[src/rtl/nlc_out_collect.sv]
// Output collector for the NLC datapath: converts binary32 results to 21-bit
// fixed point, stores them per channel and signals when a frame is complete.
module nlc_out_collect #(
  parameter int NCH  = 16,
  parameter int IDXW = 4,
  parameter int XW   = 21,
  parameter int FW   = 32
) (
  input  logic              clk,
  input  logic              reset,
  input  logic              srdyi,
  input  logic [IDXW-1:0]   ch_idx,
  input  logic [FW-1:0]     result_f,
  output logic [NCH*XW-1:0] x_lin_bus,
  output logic [NCH-1:0]    sat_flags,
  output logic              dup_err,
  output logic              srdyo
);

  localparam logic [XW-1:0] POS_MAX = {1'b0, {(XW-1){1'b1}}};
  localparam logic [XW-1:0] NEG_MAX = {1'b1, {(XW-1){1'b0}}};

  // ---------------- stage 0: decode and align ----------------
  logic [7:0]  exp_w;
  logic [22:0] man_w;
  logic [23:0] sig_w;
  logic [7:0]  sh_w;
  logic [23:0] shifted_w;
  logic        nan_d, sat_d;
  logic [21:0] half_d;

  assign exp_w = result_f[30:23];
  assign man_w = result_f[22:0];
  assign sig_w = {1'b1, man_w};
  assign sh_w  = 8'd149 - exp_w;
  assign shifted_w = sig_w >> sh_w;

  // half_d holds floor(|x| * 2): integer magnitude plus the round bit in bit 0.
  always_comb begin
    nan_d  = 1'b0;
    sat_d  = 1'b0;
    half_d = '0;
    if (exp_w == 8'd255) begin
      nan_d = (man_w != '0);
      sat_d = (man_w == '0);
    end else if (exp_w >= 8'd148) begin
      sat_d = 1'b1;
    end else if (exp_w >= 8'd126) begin
      half_d = shifted_w[21:0];
    end
  end

  logic            v1_q;
  logic [IDXW-1:0] ch1_q;
  logic            sign1_q, nan1_q, sat1_q;
  logic [21:0]     half1_q;

  always_ff @(posedge clk) begin
    if (reset) begin
      v1_q    <= 1'b0;
      ch1_q   <= '0;
      sign1_q <= 1'b0;
      nan1_q  <= 1'b0;
      sat1_q  <= 1'b0;
      half1_q <= '0;
    end else begin
      v1_q    <= srdyi;
      ch1_q   <= ch_idx;
      sign1_q <= result_f[31];
      nan1_q  <= nan_d;
      sat1_q  <= sat_d;
      half1_q <= half_d;
    end
  end

  // ---------------- stage 1: round, sign, saturate ----------------
  logic [22:0]   mag_sum;
  logic [21:0]   mag_w;
  logic [XW-1:0] val_d;
  logic          flag_d;

  assign mag_sum = {1'b0, half1_q} + 23'd1;
  assign mag_w   = mag_sum[22:1];

  always_comb begin
    val_d  = '0;
    flag_d = 1'b0;
    if (nan1_q) begin
      flag_d = 1'b1;
    end else if (sat1_q) begin
      val_d  = sign1_q ? NEG_MAX : POS_MAX;
      flag_d = 1'b1;
    end else if (!sign1_q) begin
      if (mag_w > 22'd1048575) begin
        val_d  = POS_MAX;
        flag_d = 1'b1;
      end else begin
        val_d = mag_w[XW-1:0];
      end
    end else begin
      if (mag_w > 22'd1048576) begin
        val_d  = NEG_MAX;
        flag_d = 1'b1;
      end else begin
        val_d = XW'(-mag_w[XW-1:0]);
      end
    end
  end

  // ---------------- bank and frame tracking ----------------
  logic [XW-1:0]  bank_q [NCH];
  logic [NCH-1:0] sat_q;
  logic [NCH-1:0] mask_q, mask_set;
  logic           dup_q, srdyo_q;

  assign mask_set = mask_q | (NCH'(1) << ch1_q);

  always_ff @(posedge clk) begin
    if (reset) begin
      for (int i = 0; i < NCH; i++) bank_q[i] <= '0;
      sat_q   <= '0;
      mask_q  <= '0;
      dup_q   <= 1'b0;
      srdyo_q <= 1'b0;
    end else begin
      srdyo_q <= 1'b0;
      if (v1_q) begin
        bank_q[ch1_q] <= val_d;
        sat_q[ch1_q]  <= flag_d;
        if (mask_q[ch1_q]) dup_q <= 1'b1;
        if (&mask_set) begin
          mask_q  <= '0;
          srdyo_q <= 1'b1;
        end else begin
          mask_q <= mask_set;
        end
      end
    end
  end

  for (genvar gi = 0; gi < NCH; gi++) begin : g_bus
    assign x_lin_bus[gi*XW +: XW] = bank_q[gi];
  end

  assign sat_flags = sat_q;
  assign dup_err   = dup_q;
  assign srdyo     = srdyo_q;

endmodule

[config.mk]
export PLATFORM = ihp-sg13g2
export DESIGN_NAME = nlc_out_collect
export DESIGN_NICKNAME = d
export VERILOG_FILES = /design/src/rtl/nlc_out_collect.sv
export SDC_FILE = /design/constraint.sdc
export NUM_CORES = 1
export LEC_CHECK = 0
export BUFFER_PORTS_ARGS = -buffer_cell sg13g2_buf_2
export CORE_UTILIZATION = 49
export CTS_BUF_LIST = sg13g2_buf_16
export DETAILED_ROUTE_END_ITERATION = 10
export PLACE_DENSITY = 0.73
export SYNTH_ARGS = -nofsm -noshare
export SYNTH_HDL_FRONTEND = slang
export SYNTH_SLANG_ARGS = --single-unit
[constraint.sdc]
create_clock -name clk -period 2.96 [get_ports clk]
set_input_delay 0.592 -clock clk [delete_from_list [all_inputs] [get_ports clk]]
set_output_delay 0.592 -clock clk [all_outputs]
set_load 0.05 [all_outputs]
==> out/qor.yml <==
logic_synthesis:
  synthFlopType: "dfrbpq_1"
  synth_cell_types: 37
  ys_ff_latch: 400
  yosysSeqAreaShare: 0.529
  syn_inst: 2172
  ys_warn_count: 1
  synth.area.top_cells: "dfrbpq_1 53%, o21ai_1 9.0%, a21oi_1 7.3%"
  post_synth.cell_area_avg_um2: 17.1
  synthesis.area_mm2: 0.0371
  synth_top_area_frac: 0.529
  synth_area_leader_cell: "dfrbpq_1"
critical_path:
  setup.worst_path.class: "flip-flop to flip-flop"
  cp.required_ns: 3.12
  worst_r2r_endpoint: "bank_q[11][18]"
  worst_setup_path_start_kind: "flip-flop"
  cp.arrival_ns: 2.64
  r2r-start: "half1_q[5]"
  rrSetupSlack_ns: 0.47
  crit_fanout: 8
  endpoint_kind: "flip-flop"
  r2r_cells: 10
sta:
  hold_ws_ns: 0.283
  setup_slack_ns: 0.471
  final.setup_skew_ns: 0.00800
  tightest_slew_ns: 0.911
  drv_fanout: 0
  min_period_ns: 2.49
  fmax_ghz: 0.402
  setup_viol: 0
  rsz0062_at_grt: "no"
  hold_viol_final: 0
  drv_slew: 0
  max_slew_margin: 0.637
  finalCritPeriodShare: 0.841
  fin_tns_setup_ns: 0
run_status:
  status: "finished, final reports clean"
clock_tree:
  path_clk_slew_ns: 0.02
  ctsResizeCount: 0
  numCtsBuffers: 59
  cts.htree.levels: 3
  cts_tree: "done"
  cts_root_buffer: "buf_16"
  postCtsHoldBufs: 0
  clkSinkCount: 400
  cts_setup_buffers: 0
  clockBufferDepth: 3
  clk_latency_ns: 0.29
cells_and_area:
  nNetsFinal: 3052
  ff_latch_area_mm2: 0.0196
  diodes: 0
  multiInputGateArea_mm2: 0.0142
  area_growth_pct: 22.6
  drive_gt1_frac: 0.164
  n_fill_cell: 3884
floorplanning:
  initial_core_util: 0.496
  rows: 72
  die_x_um: 310
  io_pins: 393
  core_mm2: 0.0747
  die_y_um: 310
  taps: 0
  dieArea_mm2: 0.0961
place:
  hpwl_um: 76900
  gp_congestion: 0.580
  portBuffers: 392
  pre_cts_ws_ns: 0.529
worst_hold_path:
  hold_start: "dup_err"
  worstHoldEndpoint: "dup_err"
  hp-class: "flip-flop to flip-flop"
  whs_path_depth: 2
grt:
  track_usage: 0.126
  grt_max_degree: 9
  gr-total-overflow: 0
  antenna_found_initial: 0
  grt_pass1_vias: 18727
  grt_pass1_wl_um: 142000
drt:
  ant_nets: 0
  drt_wl_total_um: 95500
  via_per_inst: 6.22
  first_iter_violations: 1205
  wl_per_cell_um: 31.7
  remaining_drc_errors: 0
  firstDrtPassIters: 5
  via_count: 18751
pwr:
  power_density_mw_per_mm2: 283
  ir_drop_mv: 8.98
  power_leakage_uw: 2.10
flow_run:
  maxCapViolations: 0
==> cell type report <==
cell class / instances / area share
Tie cell: 400 / 0.0639
Clock buffer: 65 / 0.0649
Multi-Input combinational cell: 1447 / 0.312
Timing Repair Buffer: 674 / 0.124
Sequential cell: 400 / 0.431
Inverter: 31 / 0.00371
==> synthesized netlist by cell type (12+ instances only) <==
library cell and instances:
nand3_1 65, buf_1 160, nor2b_1 45, o21ai_1 366, mux4_1 17, nor3_1 82
nand2_1 154, a221oi_1 17, nand4_1 12, nor2_1 137, nor4_2 14, nor4_1 37
dfrbpq_1 400, buf_4 49, buf_2 57, and2_1 27, nand2b_1 13, a22oi_1 43
a21oi_1 297, mux2_1 35, or2_1 15, buf_8 24, inv_1 31, nor3_2 12
==> flip-flops by register name, summed over array words and instances, names as in the netlist, 4 cells and up <==
register,count
mask_q,16
bank_q,336
half1_q,22
sat_flags,16
ch1_q,4
==> critical path, cell delays in order, from the launching register on <==
cell and delay [ns]:
dfrbpq_1 0.26, nand4_1 0.30, nor3_1 0.40, buf_1 0.21, buf_1 0.18, nand3_1 0.15
xnor2_1 0.25, buf_1 0.18, buf_1 0.25, nor4_2 0.10, nor3_2 0.08
==> power breakdown <==
| part | internal (uW) | switching [uW] | total [uW] |
|---|---|---|---|
| Clock | 3190 | 1610 | 4800 |
| Combinational | 188 | 472 | 660 |
| Sequential | 7390 | 26.1 | 7410 |
==> worst max path at each step <==
stage | start | endpoint
after global placement | half1_q[5] | bank_q[8][16]
after global routing | half1_q[5] | bank_q[5][16]
final | half1_q[5] | bank_q[11][18]
after floorplan | result_f[25] | half1_q[9]
after CTS | half1_q[5] | bank_q[11][16]
after detailed placement | half1_q[5] | bank_q[4][9]
==> routing by layer <==
metal	up-vias	GRT usage	routed length (um)
Metal1	9218	-	-
Metal2	8852	0.298	46300
Metal3	679	0.205	43900
Metal4	2	0.00958	5310
Metal5	-	0	10
==> cell usage in the layout, fill, tap and decap left out <==
master / n
a21o_1: 8
a21oi_1: 297
a21oi_2: 1
a221oi_1: 17
a22oi_1: 43
and2_1: 27
and3_1: 9
and4_1: 6
buf_1: 273
buf_16: 65
buf_2: 400
buf_4: 1
dfrbpq_1: 400
inv_1: 31
mux2_1: 35
mux4_1: 17
nand2_1: 154
nand2_2: 2
nand2b_1: 13
nand3_1: 65
nand3b_1: 6
nand4_1: 12
nor2_1: 137
nor2_2: 1
nor2b_1: 45
nor3_1: 82
nor3_2: 12
nor4_1: 37
nor4_2: 14
o21ai_1: 366
or2_1: 15
or3_1: 6
or4_1: 4
tiehi: 400
xnor2_1: 10
xor2_1: 6
==> per-stage QoR <==
stage                     cells  total power, uW  instance area (um2)   util
after CTS                  3017            12900                45400  0.608
after detailed placement   2952             8110                42500  0.569
after floorplan            2571             7960                40000      -
after global routing       3017            13200                45400  0.608
final                      3017            12900                45400  0.608
after global placement     2952             8100                42500  0.569
==> cells by family (layout without fill, tap and decap cells) <==
family                 after synthesis  count (layout)  share of synthesized area
XOR/XNOR                            16              16                    0.00627
AND/OR/NAND/NOR                    647             647                      0.157
other                                1             400                   0.000196
flip-flops                         400             400                      0.529
buffers and inverters              324             770                     0.0880
AO/OA/AOI/OAI                      732             732                      0.185
multiplexers                        52              52                     0.0346
Note: power is estimated with default switching activity, not from simulation.
